## config.mk

```make
export PLATFORM = asap7
export DESIGN_NAME = rx_frame_parser
export DESIGN_NICKNAME = d
export VERILOG_FILES = /design/src/rtl/rx_frame_pkg.sv /design/src/rtl/rx_gap_timer.sv /design/src/rtl/rx_frame_parser.sv
export SDC_FILE = /design/constraint.sdc
export NUM_CORES = 1
export LEC_CHECK = 0
export ABC_CLOCK_PERIOD_IN_PS = 330
export BUFFER_PORTS_ARGS = -buffer_cell BUFx2_ASAP7_75t_R
export CORE_ASPECT_RATIO = 1.2
export CORE_MARGIN = 1
export CORE_UTILIZATION = 50
export CORNER = BC
export CTS_CLUSTER_DIAMETER = 20
export CTS_CLUSTER_SIZE = 8
export DETAILED_ROUTE_END_ITERATION = 8
export PLACE_DENSITY = 0.75
export SYNTH_ARGS = -nofsm -noshare
export SYNTH_HDL_FRONTEND = slang
export SYNTH_SLANG_ARGS = --single-unit
```

## constraint.sdc

```tcl
# times in ps, capacitances in fF
create_clock -name clk -period 330 [get_ports clk]
set_input_delay 66 -clock clk [delete_from_list [all_inputs] [get_ports clk]]
set_output_delay 66 -clock clk [all_outputs]
set_load 2 [all_outputs]
```

## src/rtl/rx_frame_pkg.sv

```systemverilog
// Package for the UART frame parser: SOF marker, parser state encoding and
// the clogb2 helper used to size the payload RAM byte address.
package rx_frame_pkg;

  localparam logic [7:0] SOF = 8'h7E;

  typedef enum logic [2:0] {
    ST_HUNT,
    ST_CMD,
    ST_LEN,
    ST_PAYLOAD,
    ST_FLUSH,
    ST_CHK,
    ST_DONE
  } state_t;

  // Number of address bits needed to index 'value' locations.
  function automatic int unsigned clogb2(input int unsigned value);
    int unsigned res;
    int unsigned v;
    res = 0;
    v   = value - 1;
    while (v != 0) begin
      res++;
      v = v >> 1;
    end
    return res;
  endfunction

endpackage

```

## src/rtl/rx_gap_timer.sv

```systemverilog
// Inter-byte gap timer for the frame parser.
//   clk, reset_n : clock, asynchronous active-low reset
//   clr          : restart the count (takes priority over en)
//   en           : count one cycle
//   expired      : high on the cycle the count reaches LIMIT
module rx_gap_timer
  import rx_frame_pkg::*;
#(
  parameter int unsigned LIMIT = 100000
) (
  input  logic clk,
  input  logic reset_n,
  input  logic clr,
  input  logic en,
  output logic expired
);

  localparam int unsigned W = clogb2(LIMIT + 1);
  localparam logic [W-1:0] LAST = W'(LIMIT - 1);

  logic [W-1:0] cnt;

  always_ff @(posedge clk or negedge reset_n) begin
    if (!reset_n) begin
      cnt <= '0;
    end else if (clr) begin
      cnt <= '0;
    end else if (en) begin
      cnt <= cnt + W'(1);
    end
  end

  assign expired = en && !clr && (cnt == LAST);

endmodule

```

## src/rtl/rx_frame_parser.sv

```systemverilog
// UART frame parser: SOF, CMD, LEN, payload[LEN] (+ CHK when CHECKSUM_EN is
// defined). Payload is packed little-endian into 32-bit words written to the
// payload RAM from byte address 0; start_rx then pulses with cmd_rx/len_rx.
//   clk, reset_n        : clock, asynchronous active-low reset
//   rx_valid, rx_byte   : received byte strobe and data
//   hold                : downstream busy, blocks acceptance of a new SOF
//   ram_we/addr/wdata   : word write port (addr is a word-aligned byte address)
//   start_rx            : frame complete pulse; cmd_rx/len_rx held until next frame
//   frame_err           : pulse on inter-byte timeout or checksum mismatch
// Configuration macro: CHECKSUM_EN (adds trailing XOR checksum byte).
module rx_frame_parser
  import rx_frame_pkg::*;
#(
  parameter int unsigned NUMBER         = 256,
  parameter int unsigned TIMEOUT_CYCLES = 100000
) (
  input  logic                       clk,
  input  logic                       reset_n,
  input  logic                       rx_valid,
  input  logic [7:0]                 rx_byte,
  input  logic                       hold,
  output logic                       ram_we,
  output logic [clogb2(NUMBER)-1:0]  ram_addr,
  output logic [31:0]                ram_wdata,
  output logic                       start_rx,
  output logic [7:0]                 cmd_rx,
  output logic [7:0]                 len_rx,
  output logic                       frame_err
);

  localparam int unsigned AW = clogb2(NUMBER);

`ifdef CHECKSUM_EN
  localparam state_t ST_TAIL = ST_CHK;
`else
  localparam state_t ST_TAIL = ST_DONE;
`endif

  state_t      state_q, state_d;
  logic [7:0]  cmd_q, len_q, byte_cnt;
  logic [31:0] word_buf;
  logic        expired, last_byte;
  logic [1:0]  lane;

  assign lane      = byte_cnt[1:0];
  assign last_byte = (byte_cnt == len_q - 8'd1);

  rx_gap_timer #(.LIMIT(TIMEOUT_CYCLES)) u_gap_timer (
    .clk     (clk),
    .reset_n (reset_n),
    .clr     (rx_valid || (state_q == ST_HUNT)),
    .en      (state_q != ST_HUNT),
    .expired (expired)
  );

`ifdef CHECKSUM_EN
  logic [7:0] chk_acc;
  logic       chk_ok;
  assign chk_ok = (rx_byte == chk_acc);
`endif

  always_ff @(posedge clk or negedge reset_n) begin
    if (!reset_n) state_q <= ST_HUNT;
    else          state_q <= state_d;
  end

  always_comb begin
    state_d = state_q;
    case (state_q)
      ST_HUNT:    if (rx_valid && rx_byte == SOF && !hold) state_d = ST_CMD;
      ST_CMD:     if (rx_valid) state_d = ST_LEN;
      ST_LEN:     if (rx_valid) state_d = (rx_byte == 8'd0) ? ST_TAIL : ST_PAYLOAD;
      ST_PAYLOAD: if (rx_valid && last_byte) state_d = (lane == 2'd3) ? ST_TAIL : ST_FLUSH;
      ST_FLUSH:   state_d = ST_TAIL;
`ifdef CHECKSUM_EN
      ST_CHK:     if (rx_valid) state_d = chk_ok ? ST_DONE : ST_HUNT;
`endif
      ST_DONE:    state_d = ST_HUNT;
      default:    state_d = ST_HUNT;
    endcase
    if (expired) state_d = ST_HUNT;
  end

  // Datapath and registered outputs. Bytes arriving in FLUSH/DONE fall
  // through without effect. On timeout nothing else happens that cycle.
  always_ff @(posedge clk or negedge reset_n) begin
    if (!reset_n) begin
      ram_we    <= 1'b0;
      ram_addr  <= '0;
      ram_wdata <= '0;
      start_rx  <= 1'b0;
      cmd_rx    <= '0;
      len_rx    <= '0;
      frame_err <= 1'b0;
      cmd_q     <= '0;
      len_q     <= '0;
      byte_cnt  <= '0;
      word_buf  <= '0;
`ifdef CHECKSUM_EN
      chk_acc   <= '0;
`endif
    end else begin
      ram_we    <= 1'b0;
      start_rx  <= 1'b0;
      frame_err <= 1'b0;
      if (expired) begin
        frame_err <= 1'b1;
      end else begin
        case (state_q)
          ST_HUNT: begin
            byte_cnt <= '0;
            word_buf <= '0;
          end
          ST_CMD: if (rx_valid) begin
            cmd_q <= rx_byte;
`ifdef CHECKSUM_EN
            chk_acc <= rx_byte;
`endif
          end
          ST_LEN: if (rx_valid) begin
            len_q <= rx_byte;
`ifdef CHECKSUM_EN
            chk_acc <= chk_acc ^ rx_byte;
`endif
          end
          ST_PAYLOAD: if (rx_valid) begin
`ifdef CHECKSUM_EN
            chk_acc <= chk_acc ^ rx_byte;
`endif
            if (lane == 2'd3) begin
              ram_we    <= 1'b1;
              ram_addr  <= AW'({byte_cnt[7:2], 2'b00});
              ram_wdata <= {rx_byte, word_buf[23:0]};
              word_buf  <= '0;
            end else begin
              word_buf[8*lane +: 8] <= rx_byte;
            end
            // byte_cnt stays on the last index so FLUSH can address it
            if (!last_byte) byte_cnt <= byte_cnt + 8'd1;
          end
          ST_FLUSH: begin
            ram_we    <= 1'b1;
            ram_addr  <= AW'({byte_cnt[7:2], 2'b00});
            ram_wdata <= word_buf;
            word_buf  <= '0;
          end
`ifdef CHECKSUM_EN
          ST_CHK: if (rx_valid && !chk_ok) frame_err <= 1'b1;
`endif
          ST_DONE: begin
            start_rx <= 1'b1;
            cmd_rx   <= cmd_q;
            len_rx   <= len_q;
          end
          default: ;
        endcase
      end
    end
  end

endmodule

```

==> run metrics, run 1 <==
R2R cell count=7; DR WL/cell=1.81 um; Max Cap Viol=0; Starting Density=0.513; synthesized instance count=around 600; min cycle time layout=about 290 ps; worst slew pin tran=144 ps; gr ovfl total=0; FFs w/ async S/R, synth=1.00; Syn Area/Cell=0.147 sq um; DIE AREA=236 sq um; Setup crit end=cmd_rx[3]; CP Max Fanout=33; antenna cell count=0; yosys synthesis warning count=1; Die X-Extent=14.2 um; total power=2.63 mW; register area share after synthesis=0.531; setup tns final=0 ps; FP Rows=53; Post-synth top flop=DFFASRHQNx1; outcome=finished, final reports clean; top cell type's share of synthesized area=0.531; worst hold path type=primary input to asynchronous set/reset pin; clock sinks=between 100 and 150; chip height=16.6 um; later-pin clock latency in the skew report=62 ps; GRT Util Overall=0.0884; CP required=~380 ps; Final Hold Vio Count=0; Reg clk slew, reported paths=12 ps; VDD IR max=between 0.005 and 0.006 V; final setup vio count=0; Setup Skew=3.96 ps; CTS tree=done; Crit Path Class=register to register; Clk pwr share=0.239; total routed wirelength=between 1500 and 2000 um; Gate power share=0.405; Bufs on Longest Clock Path=2; Synth area leader=DFFASRHQNx1; Leak=roughly 51 nW; H-tree Lvls=4; post-layout net count=810; R2R setup slack=40 ps; Post-Syn Area=89.2 sq um; startpoint types=register; worst r2r src=u_gap_timer.cnt[0]; FMAX=3450 MHz; Synth cell types=36; post-DP HPWL=1200 um; Worst Setup SP=u_gap_timer.cnt[0]; PD cells=24600 nW/um^2; Via Count=5929; FF+latch count, synth=125; WP data arrival=336 ps; cts bufs inserted=17; Setup crit end kind=register; Switching Share=0.351; area of the multi-input gates=34.7 sq um; Slew headroom=0.549; DR DRC count=0; Antenna Nets Post-Route=0; Placed Cells=885; Post-CTS Resized=0; max-slew violation count=0; period utilization=0.877; synth-to-layout area growth=19.7%; Post CTS Setup Buffer Count=0; P_int=1.70 mW; Switching Power=923 uW; initial DRC count=roughly 110; Hold Buf Count CTS=0; sequential cell area=47.4 sq um; TritonRoute pass-1 iters=3; sequential power share=0.356; routed vias/inst=6.47; filler cell count=900; Root Buffer=BUFx4; Placer Congestion=slightly above 0.6; number of global-route vias before repair=5635; Top Ports=71; Area contributors post-synth=DFFASRHQNx1, NAND2x1, OA21x2; reg-to-reg critical path endpoint=cmd_rx[3]; Hold Slack=18.9 ps; Final Non-Filler Cells=just over 900; finished layout cell area=107 sq um; largest net degree at the start of global routing=55; I/O Buffers=68; share of cells above drive strength 1=0.258; dpl cell area=101 sq um; RSZ-0062 raised after global routing=no; Core Box Area=174 sq um; first-pass GRT wire length=2670 um
[kinds of logic after synthesis]
family / Yosys count / share of synthesized area
and+or+nand+nor: 208 / 0.219
buffers and inverters: 135 / 0.0786
DFF: 125 / 0.531
AOI/OAI and AO/OA: 121 / 0.143
xor gates and xnor gates: 15 / 0.0271
other: 2 / 0.000981
[final cells by class]
cell class,instances,share of cell area
timing repair buffer,78,0.0564
clock inverter,10,0.0104
tap,106,0.0290
multi-input combinational,344,0.325
inverter,105,0.0433
clock buffer,22,0.0399
tie,127,0.0520
sequential,125,0.444
[through the flow]
| stage | util | setup WS (ps) |
|---|---|---|
| 2_1_floorplan | - | 83.9 |
| 3_3_place_gp | 0.583 | 51.9 |
| 3_5_place_dp | 0.583 | 48.9 |
| 4_1_cts | 0.614 | 46.8 |
| 5_1_grt | 0.614 | 33.9 |
| 6_report | 0.614 | 40.5 |
[synthesized netlist by cell type (11+ instances only)]
cell,number
DFFASRHQNx1,125
INVx1,104
NAND2x1,68
OA21x2,53
AND3x1,40
AO21x1,33
NOR2x1,25
AO22x1,22
BUFx2,18
OR3x1,16
AND2x2,14
BUFx3,11
[worst max-delay path, stage by stage, from the launching register on]
cell	delay, ps
DFFASRHQNx1	54
OR5x1	53
OR5x1	45
BUFx3	25
AND4x1	17
BUFx3	34
NAND2x1	17
OA21x2	17
[layer usage]
layer | vias to the layer above | routed length (um) | track usage
M1 | 2229 | - | -
M2 | 3271 | 538 | 0.178
M3 | 363 | 895 | 0.193
M4 | 66 | 157 | 0.0282
M5 | 0 | 64 | 0.0316
M6 | 0 | 0 | 0
M7 | - | 0 | 0
[cell usage in the layout (no fill, tap or decap), drive strengths merged, types with 6 or more instances in the layout]
cell	Yosys	layout
AND2	15	15
AND3	40	40
AND4	9	9
AO21	33	33
AO22	22	22
BUF	30	100
DFFASRHQN	125	125
INV	105	114
NAND2	69	69
NOR2	25	25
OA21	53	53
OAI21	6	6
OR2	10	10
OR3	19	19
OR4	6	6
OR5	6	6
TIEHI	1	125
XNOR2	10	10
[how the worst min path moves through the flow]
stage / slack [ps] / cells past startpoint / endpoint / from
final: 19 / 1 / ram_wdata[2] / reset_n
after CTS: 23 / 1 / ram_wdata[6] / reset_n
after floorplan: 46 / 2 / u_gap_timer.cnt[4] / u_gap_timer.cnt[4]
after global routing: 22 / 1 / ram_wdata[2] / reset_n
after global placement: 48 / 2 / ram_wdata[19] / word_buf[19]
after detailed placement: 48 / 2 / ram_wdata[4] / word_buf[4]
[sequential cells by signal, indices dropped and copies added, names as in the netlist]
signal and cells:
ram_addr 6, ram_we 1, word_buf 24, frame_err 1
len_rx 8, byte_cnt 8, cmd_q 8, cmd_rx 8
len_q 8, ram_wdata 32, state_q 3, u_gap_timer.cnt 17
start_rx 1
[power by group through the flow]
stage | logic, mW | registers [mW] | clock network, mW
after floorplan | 0.873 | 0.913 | 0
after detailed placement | 1.06 | 0.947 | 0
after CTS | 1.07 | 0.936 | 0.633
after global placement | 1.05 | 0.942 | 0
after global routing | 1.11 | 0.945 | 0.652
final | 1.06 | 0.936 | 0.628
Power figures use the tool's default switching activity.
==> run 2: changes to the inputs <==
Settings changed: SYNTH_HIERARCHICAL set to 1, SYNTH_MINIMUM_KEEP_SIZE set to 0.
==> run metrics, run 2 <==
Hold Buf Count CTS=0; P_int=1.52 mW; utilization after layout=0.604; top flop regs=ram_wdata (32), word_buf (24), u_gap_timer/cnt (17); period utilization=0.899; Switching Share=0.349; M2 usage=0.187; grt peak-use layer=M3; pre-CTS WS=between 20 and 30 ps; PD cells=approximately 22000 nW/um^2; Antenna Nets Post-Route=0; routed vias/inst=roughly 6.6; Final Non-Filler Cells=930; final setup vio count=0; first-pass GRT wire length=2790 um; Synth cell types=35; synth-to-layout area growth=18.9%; FFs w/ async S/R, synth=1.00; VDD IR max=0.00533 V; sequential power share=0.350; Largest register FFs=32; commonest cells in the netlist=DFFASRHQNx1, INVx1, NAND2x1; antenna cell count=0; startpoint types=register; Setup crit end kind=register; worst r2r src=state_q[2]; WP data arrival=~340 ps; Area contributors post-synth=DFFASRHQNx1, OA21x2, NAND2x1; register name with the most flops=ram_wdata; Post-Syn Area=around 91 sq um; Post-synth top flop=DFFASRHQNx1; worst slew pin tran=132 ps; R2R setup slack=33 ps; Top Ports=71; gr ovfl total=0; Reg clk slew, reported paths=11 ps; Post CTS Setup Buffer Count=0; routed wl M3=914 um; Placed Cells=between 800 and 900; commonest cells after routing, fill and taps aside=DFFASRHQNx1, TIEHIx1, INVx1; DR DRC count=0; Synth area leader=DFFASRHQNx1; Switching Power=just over 800 uW; WL M4=133 um; Via Count=6143; RSZ-0062 raised after global routing=no; filler cell count=922; Leak=53.6 nW; Bufs on Longest Clock Path=2; TritonRoute pass-1 iters=4; grt M3 use=0.195; FF+latch count, synth=125; Crit Path Class=register to register; DR WL/cell=around 1.8 um; post-layout net count=821; Slew headroom=0.587; synthesized instance count=619; DIE AREA=240 sq um; yosys synthesis warning count=33; Setup Skew=6.20 ps; largest net degree at the start of global routing=49; chip height=approximately 17 um; initial DRC count=129; Final Hold Vio Count=0; worst hold path type=primary input to asynchronous set/reset pin; Starting Density=0.508; Post-CTS Resized=0; FMAX=3370 MHz; max-slew violation count=0; Root Buffer=BUFx4; min cycle time layout=roughly 300 ps; outcome=finished, final reports clean; CTS tree=done; Gate power share=0.373; later-pin clock latency in the skew report=64 ps; post-DP HPWL=between 1000 and 1500 um; Worst Setup SP=state_q[2]; total routed wirelength=~1700 um; FP Rows=54; CP Max Fanout=16; Max Cap Viol=0; I/O Buffers=68; fin worst setup slack=33.3 ps; cts bufs inserted=17; Syn Area/Cell=0.147 sq um; register area share after synthesis=0.522; number of global-route vias before repair=roughly 5700; CP required=375 ps; Placer Congestion=0.557; Die X-Extent=14.3 um; count leader, synth=DFFASRHQNx1; setup tns final=0 ps; Core Box Area=about 180 sq um; H-tree Lvls=4; GR Util M4=0.0234; GRT Util Overall=0.0898; top cell type's share of synthesized area=0.522; Clk pwr share=0.278; share of cells above drive strength 1=0.286; clock sinks=125; M2 WL=583 um
==> run 2: logic make-up after synthesis <==
family	after synthesis	share of synthesized area
and+or+nand+nor	194	0.200
AOI/OAI and AO/OA	144	0.165
buffers and inverters	137	0.0834
DFF	125	0.522
xor gates and xnor gates	16	0.0284
other	3	0.00145
==> run 2: worst paths after layout <==
check,end,depth (start not counted)
setup / recovery,len_q[2],9
hold / removal,ram_addr[7],1
setup reg to reg,len_q[2],9
hold reg to reg,ram_wdata[13],2
max in group asynchronous,ram_wdata[11],2
min in group clk,cmd_q[6],2
==> run 2: power groups by stage <==
stage / Sequential (mW) / Clock, mW / Combinational (mW)
2_1_floorplan: 0.789 / 0 / 0.741
3_3_place_gp: 0.825 / 0 / 0.858
3_5_place_dp: 0.827 / 0 / 0.871
4_1_cts: 0.817 / 0.653 / 0.875
5_1_grt: 0.826 / 0.673 / 0.913
6_report: 0.817 / 0.649 / 0.872
==> run 2: layer usage <==
| layer | vias up | share of wire |
|---|---|---|
| M2 | 3438 | 0.34 |
| M3 | 353 | 0.54 |
| M6 | 0 | 0 |
| M7 | - | 0 |
| M1 | 2270 | - |
| M4 | 82 | 0.078 |
| M5 | 0 | 0.042 |
==> run 2: critical path, stage by stage, from the launching register on <==
cell         delay (ps)
DFFASRHQNx1          61
NAND2x1              25
INVx1                11
OR4x1                27
INVx1                 7
AND3x1               29
INVx1                21
NAND2x1              17
OR4x1                54
OA21x2               28
==> run 2: cell type report <==
| type | count | area [sq um] | share of cell area |
|---|---|---|---|
| Inverter | 105 | 4.62 | 0.0428 |
| Clock buffer | 25 | 4.74 | 0.0439 |
| Timing Repair Buffer | 79 | 6.23 | 0.0577 |
| Sequential cell | 125 | 47.4 | 0.439 |
| Clock inverter | 7 | 0.598 | 0.00554 |
| Multi-Input combinational cell | 354 | 35.7 | 0.331 |
| Tap cell | 108 | 3.15 | 0.0292 |
| Tie cell | 127 | 5.55 | 0.0515 |
==> run 2: per-stage QoR <==
stage	instance area, sq um	total power, mW	hold slack [ps]
floorplan	96.2	1.53	46.9
global placement	103	1.68	47.7
detailed placement	103	1.70	47.6
CTS	108	2.34	20.8
global route	108	2.41	14.7
finish	108	2.34	14.2
==> run 3: changes to the inputs <==
Settings changed: ABC_AREA set to 1.
==> run metrics, run 3 <==
outcome=finished, final reports clean; total power=2.41 mW; post-layout net count=969; Post CTS Setup Buffer Count=0; Leak=approximately 58 nW; crit path max-delay cell type=AO21x1; CP top delay family=compound AO/OA/AOI/OAI gates; routed wl M3=1040 um; FF+latch count, synth=125; FFs w/ async S/R, synth=1.00; FMAX=3300 MHz; routed vias/inst=6.35; reg-to-reg critical path endpoint=word_buf[14]; later-pin clock latency in the skew report=63 ps; largest net degree at the start of global routing=49; initial DRC count=178; register area share after synthesis=0.462; share of cells above drive strength 1=0.184; final setup vio count=0; register name with the most flops=ram_wdata; Max Cap Viol=0; fin worst setup slack=27.0 ps; Area contributors post-synth=DFFASRHQNx1, AO21x1, NOR2x1; most common cell after layout, fill and taps aside=INVx1; Final Hold Vio Count=0; Placer Congestion=between 0.5 and 0.6; setup tns final=0 ps; Largest register FFs=32; gr ovfl total=0; synth-to-layout area growth=17.0%; Post-CTS Resized=0; DIE AREA=between 200 and 300 sq um; I/O Buffers=68; CP Max Fanout=15; Post-synth top flop=DFFASRHQNx1; dpl cell area=115 sq um; H-tree Lvls=4; min cycle time layout=303 ps; number of global-route vias before repair=around 6400; CP cell instances=AND2x2 > AO21x1 > INVx5 > NAND2x1 > INVx1 > NAND3x1 > NOR2x1 > AO21x1 > INVx1 > OAI21x1 > AO21x1 > BUFx3 > AO21x1; Top Ports=a little over 70; Hold Buf Count CTS=0; Setup crit end kind=register; RSZ-0062 raised after global routing=no; Crit Path Class=register to register; Via Count=6884; max-slew violation count=0; total routed wirelength=1900 um; worst hold path type=primary input to asynchronous set/reset pin; cts bufs inserted=17; Die X-Extent=between 15 and 20 um; Synth area leader=DFFASRHQNx1; pre-CTS WS=~17 ps; CP required=388 ps; Setup Skew=between 4 and 5 ps; DR DRC count=0; Bufs on Longest Clock Path=2; period utilization=0.918; PD cells=20100 nW/um^2; Synth cell types=35; VDD IR max=0.00600 V; commonest cells after routing, fill and taps aside=INVx1, DFFASRHQNx1, TIEHIx1; CTS tree=done; post-DP HPWL=about 1400 um; count leader, synth=INVx1; finished layout cell area=120 sq um; Root Buffer=BUFx4; R2R setup slack=27 ps; synthesized instance count=between 700 and 800; GRT Util Overall=0.0892; Slew headroom=0.614; delay of the slowest cell on the worst path=52 ps; DR WL/cell=roughly 1.8 um; top cell type's share of synthesized area=0.462; Post-Syn Area=103 sq um; antenna cell count=0; Antenna Nets Post-Route=0; WL M4=136 um; yosys synthesis warning count=33; worst r2r src=state_q[0]; commonest cells in the netlist=INVx1, DFFASRHQNx1, AO21x1; FP Rows=57; worst slew pin tran=124 ps; filler cell count=1088; startpoint types=register; TritonRoute pass-1 iters=3; Hold Slack=approximately 20 ps; chip height=roughly 18 um; Core Box Area=about 200 sq um; Reg clk slew, reported paths=13 ps; clock sinks=about 130; most used cell, CP=AO21x1; M2 WL=approximately 700 um; WP data arrival=361 ps; first-pass GRT wire length=~3100 um; worst path buffer plus inverter count=4; R2R cell count=13; Starting Density=0.512; Syn Area/Cell=0.134 sq um; top flop regs=ram_wdata (32), word_buf (24), u_gap_timer/cnt (17)
run 3: changes by cell type after synthesis, moves of 14 or more:
cell / before / now
NOR2x1: 11 / 90
AO21x1: 41 / 97
OA21x2: 67 / 11
INVx1: 104 / 142
AND3x1: 41 / 62
OR3x1: 19 / 0
NAND3x1: 0 / 18
OAI21x1: 6 / 21
NAND2x1: 75 / 61
run 3: worst max path at each step:
stage	start	to	cells after the start
3_3_place_gp	rx_valid	word_buf[13]	13
3_5_place_dp	rx_valid	word_buf[14]	13
5_1_grt	state_q[0]	word_buf[14]	13
6_report	state_q[0]	word_buf[14]	13
4_1_cts	state_q[0]	word_buf[14]	13
2_1_floorplan	state_q[1]	cmd_rx[6]	15
run 3: routing by layer:
layer / share of wire / vias to the layer above / GRT usage
M2: 0.36 / 3784 / 0.195
M3: 0.54 / 355 / 0.192
M1: - / 2680 / -
M7: 0 / - / 0
M6: 0 / 0 / 0
M4: 0.072 / 65 / 0.0256
M5: 0.023 / 0 / 0.0214
run 3: cell families (layout without fill, tap and decap cells):
logic type | Yosys count | in the layout | synth area share
compound gates | 150 | 150 | 0.143
simple gates | 294 | 294 | 0.284
other cells | 3 | 127 | 0.00128
flops | 125 | 125 | 0.462
xor+xnor | 8 | 8 | 0.0125
buf+inv | 186 | 266 | 0.0963
run 3: area by class of cell:
type                       count  area [sq um]  area share
tap                          114          3.32      0.0277
clock buffer                  19          3.83      0.0320
timing repair buffer          86          6.66      0.0555
clock inverter                13          1.46      0.0122
tie                          127          5.55      0.0463
sequential                   125          47.4       0.395
multi-input combinational    452          45.1       0.376
inverter                     148          6.62      0.0552
run 3: worst register-to-register path, stage by stage, from the launching register on:
cell         delay [ps]
DFFASRHQNx1          50
AND2x2               22
AO21x1               23
INVx5                 7
NAND2x1               7
INVx1                12
NAND3x1              15
NOR2x1               15
AO21x1               18
INVx1                15
OAI21x1              18
AO21x1               52
BUFx3                30
AO21x1               14
run 3: power by group:
part | switching [mW] | internal [mW] | total (mW) | leakage, nW
registers | 0.0924 | 0.610 | 0.702 | 13.1
logic | 0.670 | 0.411 | 1.08 | 40.1
clock network | 0.273 | 0.354 | 0.627 | 4.63
total | 1.04 | 1.37 | 2.41 | 57.8
run 3: per-stage QoR:
step / std cells / utilization
6_report: 1084 / 0.599
2_1_floorplan: 890 / -
5_1_grt: 1084 / 0.599
3_5_place_dp: 1052 / 0.573
3_3_place_gp: 1052 / 0.573
4_1_cts: 1084 / 0.599
